--- config.mk ---
export PLATFORM = ihp-sg13g2
export DESIGN_NAME = multi_mode_ff_bank
export DESIGN_NICKNAME = d
export VERILOG_FILES = /design/src/rtl/ff_bank_pkg.sv /design/src/rtl/ff_bit_cell.sv /design/src/rtl/multi_mode_ff_bank.sv
export SDC_FILE = /design/constraint.sdc
export NUM_CORES = 1
export LEC_CHECK = 0
export BUFFER_PORTS_ARGS = -buffer_cell sg13g2_buf_2
export CORE_ASPECT_RATIO = 1.25
export CORE_UTILIZATION = 50
export CTS_CLUSTER_SIZE = 4
export DETAILED_ROUTE_END_ITERATION = 10
export PLACE_DENSITY_LB_ADDON = 0.1
export SETUP_SLACK_MARGIN = 0.5
export SLEW_MARGIN = 20
export SYNTH_ARGS = -nofsm -noshare
export SYNTH_HDL_FRONTEND = slang
export SYNTH_SLANG_ARGS = --single-unit
--- constraint.sdc ---
create_clock -name clk -period 2.23 [get_ports clk]
set_input_delay 0.446 -clock clk [delete_from_list [all_inputs] [get_ports clk]]
set_output_delay 0.446 -clock clk [all_outputs]
set_load 0.01 [all_outputs]
--- src/rtl/ff_bank_pkg.sv ---
// ff_bank_pkg: shared mode and SR-conflict policy constants for the multi-mode flop bank
package ff_bank_pkg;
    localparam logic [1:0] MODE_SR = 2'b00;
    localparam logic [1:0] MODE_JK = 2'b01;
    localparam logic [1:0] MODE_D  = 2'b10;
    localparam logic [1:0] MODE_T  = 2'b11;
    localparam int POL_RST_DOM = 0;
    localparam int POL_SET_DOM = 1;
    localparam int POL_HOLD    = 2;
endpackage

--- src/rtl/ff_bit_cell.sv ---
// ff_bit_cell: combinational next state and SR-conflict detect for one cell
module ff_bit_cell
    import ff_bank_pkg::*;
#(
    parameter int SR_POLICY = POL_RST_DOM
) (
    input  logic       q,
    input  logic       a,
    input  logic       b,
    input  logic [1:0] mode,
    output logic       d,
    output logic       conflict
);
    logic both;
    logic sr_res;
    always_comb begin
        both     = a & b;
        sr_res   = (SR_POLICY == POL_SET_DOM) ? 1'b1 : (SR_POLICY == POL_HOLD) ? q : 1'b0;
        conflict = (mode == MODE_SR) & both;
        d        = (mode == MODE_D) ? a :
                   (mode == MODE_T) ? q ^ a :
                   both ? ((mode == MODE_JK) ? ~q : sr_res) :
                   a ? 1'b1 : b ? 1'b0 : q;
    end
endmodule

--- src/rtl/multi_mode_ff_bank.sv ---
// multi_mode_ff_bank: WIDTH cells switchable between SR/JK/D/T with sticky SR-conflict logging
module multi_mode_ff_bank
    import ff_bank_pkg::*;
#(
    parameter int               WIDTH     = 8,
    parameter logic [WIDTH-1:0] RST_VAL   = '0,
    parameter int               SR_POLICY = POL_RST_DOM,
    parameter int               CNT_W     = 8
) (
    input  logic             clk,
    input  logic             rst,
    input  logic             en,
    input  logic [1:0]       mode,
    input  logic [WIDTH-1:0] a,
    input  logic [WIDTH-1:0] b,
    input  logic             clr_err,
    output logic [WIDTH-1:0] q,
    output logic [WIDTH-1:0] qn,
    output logic [WIDTH-1:0] conflict,
    output logic [CNT_W-1:0] conflict_cnt
);
    logic [WIDTH-1:0] d;
    logic [WIDTH-1:0] hit;
    logic [CNT_W-1:0] cnt_base;
    logic [CNT_W-1:0] cnt_next;
    if (SR_POLICY < POL_RST_DOM || SR_POLICY > POL_HOLD) begin : g_bad_policy
        $warning("multi_mode_ff_bank: SR_POLICY %0d out of range, treated as reset-dominant", SR_POLICY);
    end
    for (genvar i = 0; i < WIDTH; i++) begin : g_cell
        ff_bit_cell #(.SR_POLICY(SR_POLICY)) u_cell (
            .q(q[i]),
            .a(a[i]),
            .b(b[i]),
            .mode(mode),
            .d(d[i]),
            .conflict(hit[i])
        );
    end
    assign qn = ~q;
    // clear happens before logging so a same-edge conflict survives the clear
    always_comb begin
        cnt_base = clr_err ? '0 : conflict_cnt;
        cnt_next = (en && |hit && cnt_base != '1) ? cnt_base + CNT_W'(1) : cnt_base;
    end
    always_ff @(posedge clk) begin
        if (rst) begin
            q            <= RST_VAL;
            conflict     <= '0;
            conflict_cnt <= '0;
        end else begin
            if (en) q <= d;
            conflict     <= (clr_err ? '0 : conflict) | (en ? hit : '0);
            conflict_cnt <= cnt_next;
        end
    end
endmodule
Word level (Yosys, flattened, before mapping)
Index checks and enable logic that the tools add are counted.
Cells by class
  add/subtract/negate cells: 1
  equality and inequality tests: 4
  mux-type cells: 52
  bitwise gates (word level): 34
  reduce and logical (&&, ||, !) cells: 20
Operators by type and width (number)
  two-way mux 1 bit: 48
  nonzero test 5 bit: 8
  two-way mux 8 bit: 4
  bitwise AND 1 bit: 16
  AND reduction 2 bit: 8
  adder 8 x 1 -> 8 bit, second input constant: 1
  inequality test 8 bit, second input constant: 1
  inverter 1 bit: 8
  inverter 8 bit: 1
  OR 8 bit: 1
  OR reduction 8 bit: 1
  bitwise XOR 1 bit: 8
  equality test 2 bit, second input constant: 2
  equality test 2 x 1 -> 1 bit, second input constant: 1
  logical AND 1 bit: 2
  zero test 2 bit: 1
Word-level totals
  register bits after elaboration: 24
  input port bits: 22
  output and inout port bits: 32
  logic and storage cells: 121

Logic depth before layout (Yosys ltp)
Gate-level depths: netlist of the first run.
  depth after elaboration: 6
  mapped depth: 6
  depth with buffers taken out: 5

Cells and area by module
A second synthesis of the first run with hierarchy kept.
Second synthesis, totals
  cells, all modules: 207
  area total of the unflattened synthesis: 2937.2 µm²
By module, submodules not included
  multi_mode_ff_bank: instances 1, cells each 127, area an instance 2095.3 µm², sequential area each 1175.7 µm²
  ff_bit_cell: instances 8, cells each 10, area an instance 105.2 µm², sequential area each 0.0 µm²

Least setup slack after synthesis of the first run
No wires, ideal clock.
  kind: in2reg
  from: input port mode[1]
  to: register conflict_cnt[3]
  library setup time: 121 ps
  arrival time: 1063 ps
  required time: 2109 ps
  path slack: 1046 ps
  stages on the path: 5
  path buffers: 0
  path through: nor2_2 > nand2_2 > nor4_1 > xnor2_1 > nor2_1
Between the ends
  word-level cells in the longest chain between the ends: 6
  elaborated cells on any way between the ends: 13
  classes of those cells: mux: 1; bitwise: 8; reduce/logical: 4
RTL lines
  start: declaration: line multi_mode_ff_bank.sv:13  | input logic [1:0] mode,
  zero test 2 bit *: line ff_bit_cell.sv:19  | conflict = (mode == MODE_SR) & both;
  bitwise AND 1 bit: line ff_bit_cell.sv:19
  OR reduction 8 bit *: line multi_mode_ff_bank.sv:43  | cnt_next = (en && |hit && cnt_base != '1) ? cnt_base + CNT_W'(1) : cnt_base;
  logical AND 1 bit * (2 in series): line multi_mode_ff_bank.sv:43
  two-way mux 8 bit *: line multi_mode_ff_bank.sv:43
  end signal: assignment: line multi_mode_ff_bank.sv:53  | conflict_cnt <= cnt_next;
  end: declaration: line multi_mode_ff_bank.sv:20  | output logic [CNT_W-1:0] conflict_cnt
Mark *: on every way between the ends. The rest lies on a longest branch, timed or not.
A chain may end at the register's enable or synchronous reset.

Final worst setup path of the first run
  from: input port a[3]
  to: register conflict_cnt[3]
Between the ends
  word-level cells in the longest chain between the ends: 6
RTL lines
  start: declaration: line multi_mode_ff_bank.sv:14  | input logic [WIDTH-1:0] a,
  bitwise AND 1 bit: line ff_bit_cell.sv:17  | both = a & b;
  bitwise AND 1 bit: line ff_bit_cell.sv:19
  OR reduction 8 bit: line multi_mode_ff_bank.sv:43
  logical AND 1 bit (2 in series): line multi_mode_ff_bank.sv:43
  two-way mux 8 bit: line multi_mode_ff_bank.sv:43
Every way passes these cells.

==> results of run 1 <==
[layout make-up]
type                       count  area, um2  share of cell area, %
multi-input combinational    119       1200                   37.3
sequential                    24       1180                   36.7
inverter                      11       59.9                   1.87
tie                           24        174                   5.44
timing repair buffer          59        524                   16.4
clock buffer                   5       72.6                   2.27
[Yosys cell counts (all sizes together)]
library cell,count,area [um2]
dfrbpq,24,1180
buf,17,125
nand3,17,154
a22oi,12,130
inv,11,59.9
nand2,11,83.5
nand2b,11,99.8
nor2,10,76.2
or2,10,92.5
a21oi,9,81.6
o21ai,9,81.6
a221oi,8,116
nor4,6,87.1
xnor2,6,87.1
and2,3,27.2
nor3,3,27.2
and4,1,14.5
nand4,1,10.9
nor2b,1,9.07
or4,1,16.3
tiehi,1,7.26
[cell families (layout without fill, tap and decap cells)]
| kind of cell | count (synthesis) | after routing | share of synthesized area [%] |
|---|---|---|---|
| AND/OR/NAND/NOR | 75 | 75 | 27.3 |
| flip-flops | 24 | 24 | 45.9 |
| buffers and inverters | 28 | 75 | 7.22 |
| AO/OA/AOI/OAI | 38 | 38 | 16.0 |
| XOR/XNOR | 6 | 6 | 3.40 |
| other | 1 | 24 | 0.283 |
[critical path: cells and delay by family]
family | cells | cell delay (ns)
buffers and inverters | 1 | 0.08
xor gates and xnor gates | 1 | 0.14
and+or+nand+nor | 3 | 0.48
AOI/OAI and AO/OA | 1 | 0.08
[worst max path at each step]
stage / from / slack [ns] / endpoint
floorplan: mode[1] / 1.05 / conflict_cnt[3]
global placement: a[3] / 0.93 / conflict_cnt[2]
detailed placement: a[3] / 0.89 / conflict_cnt[3]
CTS: a[3] / 1.09 / conflict_cnt[3]
global route: conflict_cnt[1] / 0.97 / conflict_cnt[5]
finish: a[3] / 1.09 / conflict_cnt[3]
[through the flow]
stage	total power [mW]	util [%]	instances	cell area [um2]	worst slack [ns]
floorplan	0.661	-	195	2730	1.05
global placement	0.703	65.3	237	3130	0.933
detailed placement	0.706	65.3	237	3130	0.890
CTS	0.874	66.9	242	3200	1.09
global route	0.904	66.9	242	3200	0.974
finish	0.869	66.9	242	3200	1.09
[power by group]
part / switching, mW / internal [mW]
clock: 0.0875 / 0.0826
sequential: 0.00413 / 0.596
combinational: 0.0583 / 0.0406
[flip-flops by register name (all words and copies together) (netlist names)]
signal,count
conflict,8
conflict_cnt,8
q,8
[layer usage]
metal / track usage (%) / part of all wire (%) / vias to the layer above
Metal5: 0 / 0 / -
Metal4: 0.0883 / 5.1 / 0
Metal3: 10.9 / 44 / 54
Metal2: 19.3 / 51 / 637
Metal1: - / - / 734
==> out/qor.txt, run 1 <==
status -> complete, no violations
Critical Path RT -> 2.30 ns
PD cells -> 271 nW/um2
Worst R2R Setup Slack -> 1.10 ns
number of global-route vias before repair -> 1383
vias -> 1425
Hold Crit Class -> reg -> reg
Synth Instances -> 172
initial antenna violation count -> 0
DR vias/cell -> 5.89
CTS Buffer Depth -> 2
worst hold start -> conflict[2]
Metal2 WL -> 2870 um
Ys Warns -> 1
Avg Cell Area, Syn -> 14.9 um2
Setup CP Type -> in -> reg
Detail Placement HPWL -> 4740 um
crit end category -> register
kind of start point of the critical path -> primary input
Worst Clk Skew -> 0.000337 ns
RSZ-0062 raised after global routing -> no
CTS Root Cell -> buf_4
die area -> 11400 um2
Core Area -> 4790 um2
GRT overflow -> 0
#FFs+latches synth -> 24
worst-path fanout max -> 8
DRC -> 0
worst-margin pin slew -> 0.216 ns
slowest stage cell, crit path -> nor4_1
R2R depth -> 5
n_taps -> 0
LEAKAGE -> 114 nW
DRT Pass-1 Iters -> 4
final WL -> 5670 um
Die Ht -> 115 um
sequential share of the synthesized area -> 45.9%
Fmax achieved -> 876 MHz
Diodes inserted -> 0
Min Hold Slack -> 0.311 ns
largest net degree at the start of global routing -> 9
die width -> 99.0 um
Worst Hold Endpoint -> conflict[2]
Metal3 WL post-DR -> 2510 um
# IOs -> 54
Initial Util -> 53.5%
number of buffers created by CTS -> 5
postcts setup bufs -> 0
worst r2r src -> conflict_cnt[1]
Synth Cell Area -> 2560 um2
CTS tree -> done
antenna viol nets, final -> 0
maxcap violations -> 0
H-Tree Level Count -> 2
final hold vios -> 0
r2r endpoint -> conflict_cnt[6]
row cnt -> 20
Skew-Pair Late Insertion Delay -> 0.19 ns
fill count -> 248
Arr. time, crit path -> 1.21 ns
most frequent cells in the layout -> buf_2, dfrbpq_1, tiehi, nand3_1, a22oi_1
setup TNS -> 0 ns
critical-path cell list -> buf_2 > a22oi_1 > and4_1 > nor4_1 > xnor2_1 > nor2_1
commonest non-fill, non-tap cell in the layout -> buf_2
Final Critical Period -> 1.14 ns
share of cells above drive strength 1 -> 26.4%
max-fanout violation count -> 0
global-route usage over all layers -> 7.29%
# clock sinks -> 24
register clock-pin slew on the reported worst setup and hold paths -> 0.04 ns
GPL Wtd Cong -> 0.555
Yosys cell types -> 26
maximum vdd drop -> 1800 uV
Hold Buf Count CTS -> 0
nets@finish -> 266
hold path depth -> 2
Slew Viols, Final -> 0
crit-path max cell delay -> 0.25 ns
post-CTS resize count -> 0
Metal4 WL -> 290 um
Rel. slew slack -> 91.4%
first-pass GRT wire length -> 8840 um
Setup Viol. Count Final -> 0
Iteration-0 DRC Markers -> 110
WL/cell -> 23.4 um
IO buf count -> 53
final worst-path cycle share -> 51.2%
P&R area growth vs syn -> 24.9%
Power figures use the tool's default switching activity.
==> run 2: changes to the inputs <==
==> constraint.sdc (replaced) <==
create_clock -name clk -period 1.2 [get_ports clk]
set_input_delay 0.24 -clock clk [delete_from_list [all_inputs] [get_ports clk]]
set_output_delay 0.24 -clock clk [all_outputs]
set_load 0.01 [all_outputs]
==> run 2 against run 1 <==
  * Global-route usage up 1.2 points
  * Clock skew up 0.0019 ns
  * Combinational power rose to 3.0 times the previous value
  * Non-clock buffer count up 46
  * Sequential power up 88%
  * Register-to-register slack worse by 0.96 ns
  * Cell area up 31%
  * Final cell count up 20%
  * Clock-buffer cell count up 3
  * Critical path type is now reg -> reg
==> out/qor.txt, run 2 (synthesized netlist as in run 1, its figures left out) <==
Initial Util -> 53.5% (unchanged)
PD cells -> 426 nW/um2 (+57%)
share of cells above drive strength 1 -> 40.2% (+14 points)
Setup Viol. Count Final -> 0 (unchanged)
final worst-path cycle share -> 88.5%
crit-path max cell delay -> 0.25 ns (about the same)
GRT overflow -> 0 (unchanged)
largest net degree at the start of global routing -> 9 (unchanged)
GPL Wtd Cong -> 0.595 (+7.2%)
Die Ht -> 115 um (unchanged)
max-fanout violation count -> 0 (unchanged)
status -> complete, no violations
Metal3 WL post-DR -> 2820 um (+12%)
Detail Placement HPWL -> 4750 um (+0.17%)
antenna viol nets, final -> 0 (unchanged)
maxcap violations -> 0 (unchanged)
first-pass GRT wire length -> 10200 um (+16%)
WL/cell -> 25.1 um (+7.0%)
fin worst setup slack -> 0.138 ns (-0.950 ns)
CTS tree -> done
# clock sinks -> 24 (unchanged)
CTS Buffer Depth -> 2 (unchanged)
maximum vdd drop -> 5610 uV (+210%)
Worst R2R Setup Slack -> 0.14 ns (-0.96 ns)
largest registers -> conflict x8, conflict_cnt x8, q x8
number of global-route vias before repair -> 1546 (+12%)
CP top delay family -> simple AND/OR/NAND/NOR gates
Finished Cell Area -> 4190 um2 (+31%)
Final Critical Period -> 1.06 ns
LEAKAGE -> 77.3 nW (-32%)
RSZ-0062 raised after global routing -> yes
register share of total power -> 63.3% (-5.7 points)
Setup CP Type -> reg -> reg
P&R area growth vs syn -> 63.5%
kind of start point of the critical path -> register
row cnt -> 20 (unchanged)
Arr. time, crit path -> 1.13 ns (-0.08 ns)
crit end category -> register
setup TNS -> 0 ns (unchanged)
register clock-pin slew on the reported worst setup and hold paths -> 0.05 ns (about the same)
n_taps -> 0 (unchanged)
critical-path cell list -> nand4_1 > buf_2 > buf_1 > or2_2 > or4_2 > a21oi_2
Rel. slew slack -> 91.4% (about the same)
die area -> 11400 um2 (unchanged)
pre-CTS setup slack -> 0.0845 ns (-0.805 ns)
worst-margin pin slew -> 0.216 ns (+0.000562 ns)
DRC -> 0 (unchanged)
Buf+Inv Stages, Crit Path -> 2 (+1)
Metal2 WL -> 4140 um (+44%)
switching pwr -> 0.329 mW (+120%)
Hold Crit Class -> in -> reg
final core area utilization -> 87.5% (+21 points)
Comb pwr share -> 16.5% (+5.1 points)
nets@finish -> 312 (+17%)
Diodes inserted -> 0 (unchanged)
Skew-Pair Late Insertion Delay -> 0.19 ns (about the same)
most frequent cells in the layout -> buf_2, buf_1, buf_8, tiehi
Worst Clk Skew -> 0.00227 ns (+0.00193 ns)
commonest non-fill, non-tap cell in the layout -> buf_2
IO buf count -> 53 (unchanged)
Core Area -> 4790 um2 (unchanged)
initial antenna violation count -> 0 (unchanged)
Fmax achieved -> 942 MHz
Sw Share -> 18.4% (+1.2 points)
final WL -> 7300 um (+29%)
Iteration-0 DRC Markers -> 200 (+82%)
H-Tree Level Count -> 2 (unchanged)
slowest stage cell, crit path -> or4_2
DR vias/cell -> 5.72 (-2.8%)
die width -> 99.0 um (unchanged)
Slew Viols, Final -> 0 (unchanged)
# IOs -> 54 (unchanged)
Critical Path RT -> 1.27 ns (-1.03 ns)
vias -> 1665 (+17%)
DRT Pass-1 Iters -> 4 (unchanged)
number of buffers created by CTS -> 5 (unchanged)
Metal4 WL -> 345 um (+19%)
Post-DP Area -> 3150 um2 (+0.52%)
final hold vios -> 0 (unchanged)
Clk network pwr share -> 20.2% (+0.6 points)
Min Hold Slack -> 0.209 ns (-0.102 ns)
worst-path fanout max -> 3 (-5)
Internal -> 1.46 mW (+100%)
CTS Root Cell -> buf_4
global-route usage over all layers -> 8.52% (+1.2 points)
[run 2: cell types whose count changed in the layout (fill, tap and decap cells not counted), sizes merged]
| cell | change |
|---|---|
| buf | +49 |
[run 2: final timing paths]
path | startpoint | to | depth (start not counted)
max | conflict_cnt[0] | conflict_cnt[7] | 6
min | rst | q[7] | 2
max reg2reg | conflict_cnt[0] | conflict_cnt[7] | 6
min reg2reg | conflict[3] | conflict[3] | 3
[run 2: layout make-up]
cell class | instances | area (um2)
repair buffers | 105 | 1360
multi-input cells | 119 | 1260
flip-flops and latches | 24 | 1210
fillers | 173 | 599
tie cells | 24 | 174
inverters | 11 | 102
clock buffers | 8 | 94.3
[run 2: metal layers]
metal / share of wire (%) / up-vias / track usage, %
Metal5: 0 / - / 0
Metal3: 39 / 60 / 11.4
Metal2: 57 / 774 / 24.2
Metal4: 4.7 / 0 / 0.177
Metal1: - / 831 / -
[run 2: power by group through the flow]
stage	logic [mW]	clock network, mW	registers (mW)
6_report	0.294	0.361	1.13
5_1_grt	0.315	0.410	1.13
4_1_cts	0.245	0.373	1.12
3_5_place_dp	0.184	0	1.13
3_3_place_gp	0.178	0	1.13
2_1_floorplan	0.108	0	1.13
[run 2: per-stage QoR]
step           instances  power, mW
2_1_floorplan        195       1.24
3_3_place_gp         237       1.31
3_5_place_dp         237       1.31
4_1_cts              274       1.74
5_1_grt              291       1.85
6_report             291       1.78
[run 2: repair_timing]
action                     in CTS  in global routing
hold buffers                    0                  0
setup buffers                  29                 17
pin swaps                      12                 24
setup endpoints to repair      55                 55
resized for setup              40                 46
==> run 3: changes to the inputs <==
--- a/config.mk
+++ b/config.mk
@@ -5,6 +5,7 @@
 export SDC_FILE = /design/constraint.sdc
 export NUM_CORES = 1
 export LEC_CHECK = 0
+export ABC_AREA = 1
 export BUFFER_PORTS_ARGS = -buffer_cell sg13g2_buf_2
 export CORE_ASPECT_RATIO = 1.25
 export CORE_UTILIZATION = 50
==> constraint.sdc (replaced) <==
create_clock -name clk -period 1.2 [get_ports clk]
set_input_delay 0 -clock clk [delete_from_list [all_inputs] [get_ports clk]]
set_output_delay 0 -clock clk [all_outputs]
set_load 0.01 [all_outputs]
==> run 3 against run 2 <==
  * Flip-flop and latch count did not move
  * Via count fell by 4.1%
  * Core utilization fell by 17 points
  * Clock power barely moved
  * Setup slack improved by 0.12 ns
  * Critical path type unchanged
  * Largest cell class is now multi-input combinational cells
==> out/qor.txt, run 3 <==
Synth area leader -> dfrbpq_1
crit end category -> register
antenna viol nets, final -> 0 (unchanged)
global-route usage over all layers -> 7.03% (-1.5 points)
Synth Instances -> 215 (+25%)
DRC -> 0 (unchanged)
Sw Share -> 18.6% (+0.19 points)
nets@finish -> 335 (+7.4%)
Ys Warns -> 1 (unchanged)
RSZ-0062 raised after global routing -> yes
first-pass GRT wire length -> 9560 um (-6.4%)
Clk network pwr share -> 21.1% (+0.9 points)
most common cell in the netlist -> inv_1
Fmax achieved -> 1070 MHz (+13%)
Avg Cell Area, Syn -> 13.2 um2 (-11%)
largest net degree at the start of global routing -> 9 (unchanged)
Rel. slew slack -> 92.2% (+0.82 points)
vias -> 1596 (-4.1%)
critical-path cell list -> nor2b_2 > nand2_2 > nor2_2 > nor2_2 > buf_1 > nand3_1 > nand2_1 > nor2b_1
largest registers -> conflict x8, conflict_cnt x8, q x8
n_taps -> 0 (unchanged)
crit-path max cell delay -> 0.19 ns (-0.06 ns)
maxcap violations -> 0 (unchanged)
top_reg_cell synth -> dfrbpq_1
final hold vios -> 0 (unchanged)
initial antenna violation count -> 0 (unchanged)
P&R area growth vs syn -> 31.3%
CTS Root Cell -> buf_4
Skew-Pair Late Insertion Delay -> 0.19 ns (about the same)
pre-CTS setup slack -> 0.175 ns (+0.0906 ns)
Worst Clk Skew -> 0.00365 ns (+0.00139 ns)
Arr. time, crit path -> 1.01 ns (-0.12 ns)
commonest non-fill, non-tap cell in the layout -> buf_2
most frequent cells in the layout -> buf_2, inv_1, buf_1, tiehi, nand2_2
LEAKAGE -> 118 nW (+52%)
final WL -> 6060 um (-17%)
Hold Crit Class -> in -> reg
Internal -> 1.39 mW (-4.8%)
# IOs -> 54 (unchanged)
# clock sinks -> 24 (unchanged)
Synth area leaders -> dfrbpq_1, nand2_1, inv_1
share of cells above drive strength 1 -> 37.6% (-2.6 points)
H-Tree Level Count -> 2 (unchanged)
Iteration-0 DRC Markers -> 84 (-58%)
Detail Placement HPWL -> 4700 um (-1.1%)
Placed Instances -> 284 (+20%)
Final Critical Period -> 0.937 ns (-0.124 ns)
Synth top area share -> 41.3% (-4.6 points)
Synth Cell Area -> 2850 um2 (+11%)
die area -> 12200 um2 (+7.4%)
CTS Buffer Depth -> 2 (unchanged)
Most common cell on crit path -> nor2_2
DRT Pass-1 Iters -> 4 (unchanged)
number of global-route vias before repair -> 1574 (+1.8%)
Setup CP Type -> reg -> reg
PnR Total Power -> 1.70 mW (-4.6%)
DR vias/cell -> 5.08 (-11%)
GRT overflow -> 0 (unchanged)
max-fanout violation count -> 0 (unchanged)
CP top delay family -> simple AND/OR/NAND/NOR gates
sequential share of the synthesized area -> 41.3% (-4.6 points)
kind of start point of the critical path -> register
status -> complete, no violations
#FFs+latches synth -> 24 (unchanged)
die width -> 103 um (+3.5%)
slowest stage cell, crit path -> dfrbpq_2
register clock-pin slew on the reported worst setup and hold paths -> 0.05 ns (about the same)
setup TNS -> 0 ns (unchanged)
worst-margin pin slew -> 0.196 ns (-0.0204 ns)
WL/cell -> 19.3 um (-23%)
CTS tree -> done
Finished Cell Area -> 3740 um2 (-11%)
row cnt -> 21 (+5.0%)
GPL Wtd Cong -> 0.486 (-18%)
Post-DP Area -> 3400 um2 (+8.2%)
worst-path fanout max -> 4 (+1)
final std cells w/o fill -> 314 (+7.9%)
Comb pwr share -> 13.2% (-3.3 points)
IO buf count -> 53 (unchanged)
Synth top cells by count -> inv_1, nand2_1, dfrbpq_1
Slew Viols, Final -> 0 (unchanged)
Die Ht -> 119 um (+3.8%)
maximum vdd drop -> 9320 uV (+66%)
fin worst setup slack -> 0.263 ns (+0.124 ns)
Critical Path RT -> 1.27 ns (about the same)
register share of total power -> 65.7% (+2.4 points)
Diodes inserted -> 0 (unchanged)
number of buffers created by CTS -> 5 (unchanged)
Setup Viol. Count Final -> 0 (unchanged)
Core Area -> 5330 um2 (+11%)
PD cells -> 455 nW/um2 (+6.9%)
Buf+Inv Stages, Crit Path -> 1 (-1)
Yosys cell types -> 24 (-7.7%)
switching pwr -> 0.317 mW (-3.6%)
final worst-path cycle share -> 78.1% (-10 points)
Initial Util -> 53.4% (-0.12 points)
[run 3: cell types whose count changed after synthesis, moves of 8 or more]
cell      previous run  this run
nor2_1               9        18
a221oi_1             8         0
nand2_2              1        14
or2_1                9         0
nand2b_1            11         1
nor2_2               1        10
nand2_1             10        25
inv_1               11        31
[run 3: area by class of cell]
type	instances	area [um2]
sequential	24	1200
fill	284	1590
timing repair buffer	84	746
tie	24	174
inverter	35	221
multi-input combinational	139	1310
clock buffer	8	94.3
[run 3: power groups by stage]
stage	sequential, mW	clock, mW	combinational, mW
6_report	1.12	0.359	0.225
5_1_grt	1.12	0.399	0.250
4_1_cts	1.12	0.366	0.217
3_5_place_dp	1.13	0	0.203
3_3_place_gp	1.13	0	0.202
2_1_floorplan	1.13	0	0.139
[run 3: per-layer routing]
| metal | global-route usage, % | vias up | wire length, um |
|---|---|---|---|
| Metal5 | 0 | - | 0 |
| Metal4 | 0 | 0 | 137 |
| Metal3 | 10.4 | 23 | 2570 |
| Metal2 | 19.0 | 712 | 3360 |
| Metal1 | - | 861 | - |
[run 3: through the flow]
| stage | hold slack [ns] | util [%] |
|---|---|---|
| finish | 0.00768 | 70.1 |
| floorplan | 0.117 | - |
| global route | 0.00509 | 70.1 |
| CTS | 0.00456 | 68.4 |
| detailed placement | 0.167 | 63.8 |
| global placement | 0.166 | 63.8 |
[run 3: worst min-delay path: stages]
cell and delay, ns:
buf_2 0.07, nand3_1 0.04, a21oi_1 0.06
[run 3: path summary, 6_finish.rpt]
check | start | end | slack (ns) | cells past startpoint
hold reg to reg | q[1] | q[1] | 0.33 | 2
setup reg to reg | conflict_cnt[4] | conflict_cnt[3] | 0.26 | 8
setup / recovery | conflict_cnt[4] | conflict_cnt[3] | 0.26 | 8
hold / removal | a[4] | q[4] | 0.008 | 3
[run 3: kinds of logic (layout without fill, tap and decap cells)]
| family | after synthesis | after routing | synth area share (%) |
|---|---|---|---|
| other | 1 | 24 | 0.255 |
| AND/OR/NAND/NOR | 103 | 103 | 32.6 |
| buffers and inverters | 51 | 127 | 14.0 |
| AO/OA/AOI/OAI | 36 | 36 | 12.0 |
| flip-flops | 24 | 24 | 41.3 |
[run 3: repair_timing]
| item | 4_1_cts | 5_1_grt |
|---|---|---|
| setup endpoints to repair | 8 | 16 |
| pin swaps | 5 | 8 |
| resized for setup | 2 | 13 |
| hold buffers | 4 | 0 |
| setup buffers | 10 | 8 |
| endpoints found under the hold margin | 7 | 0 |
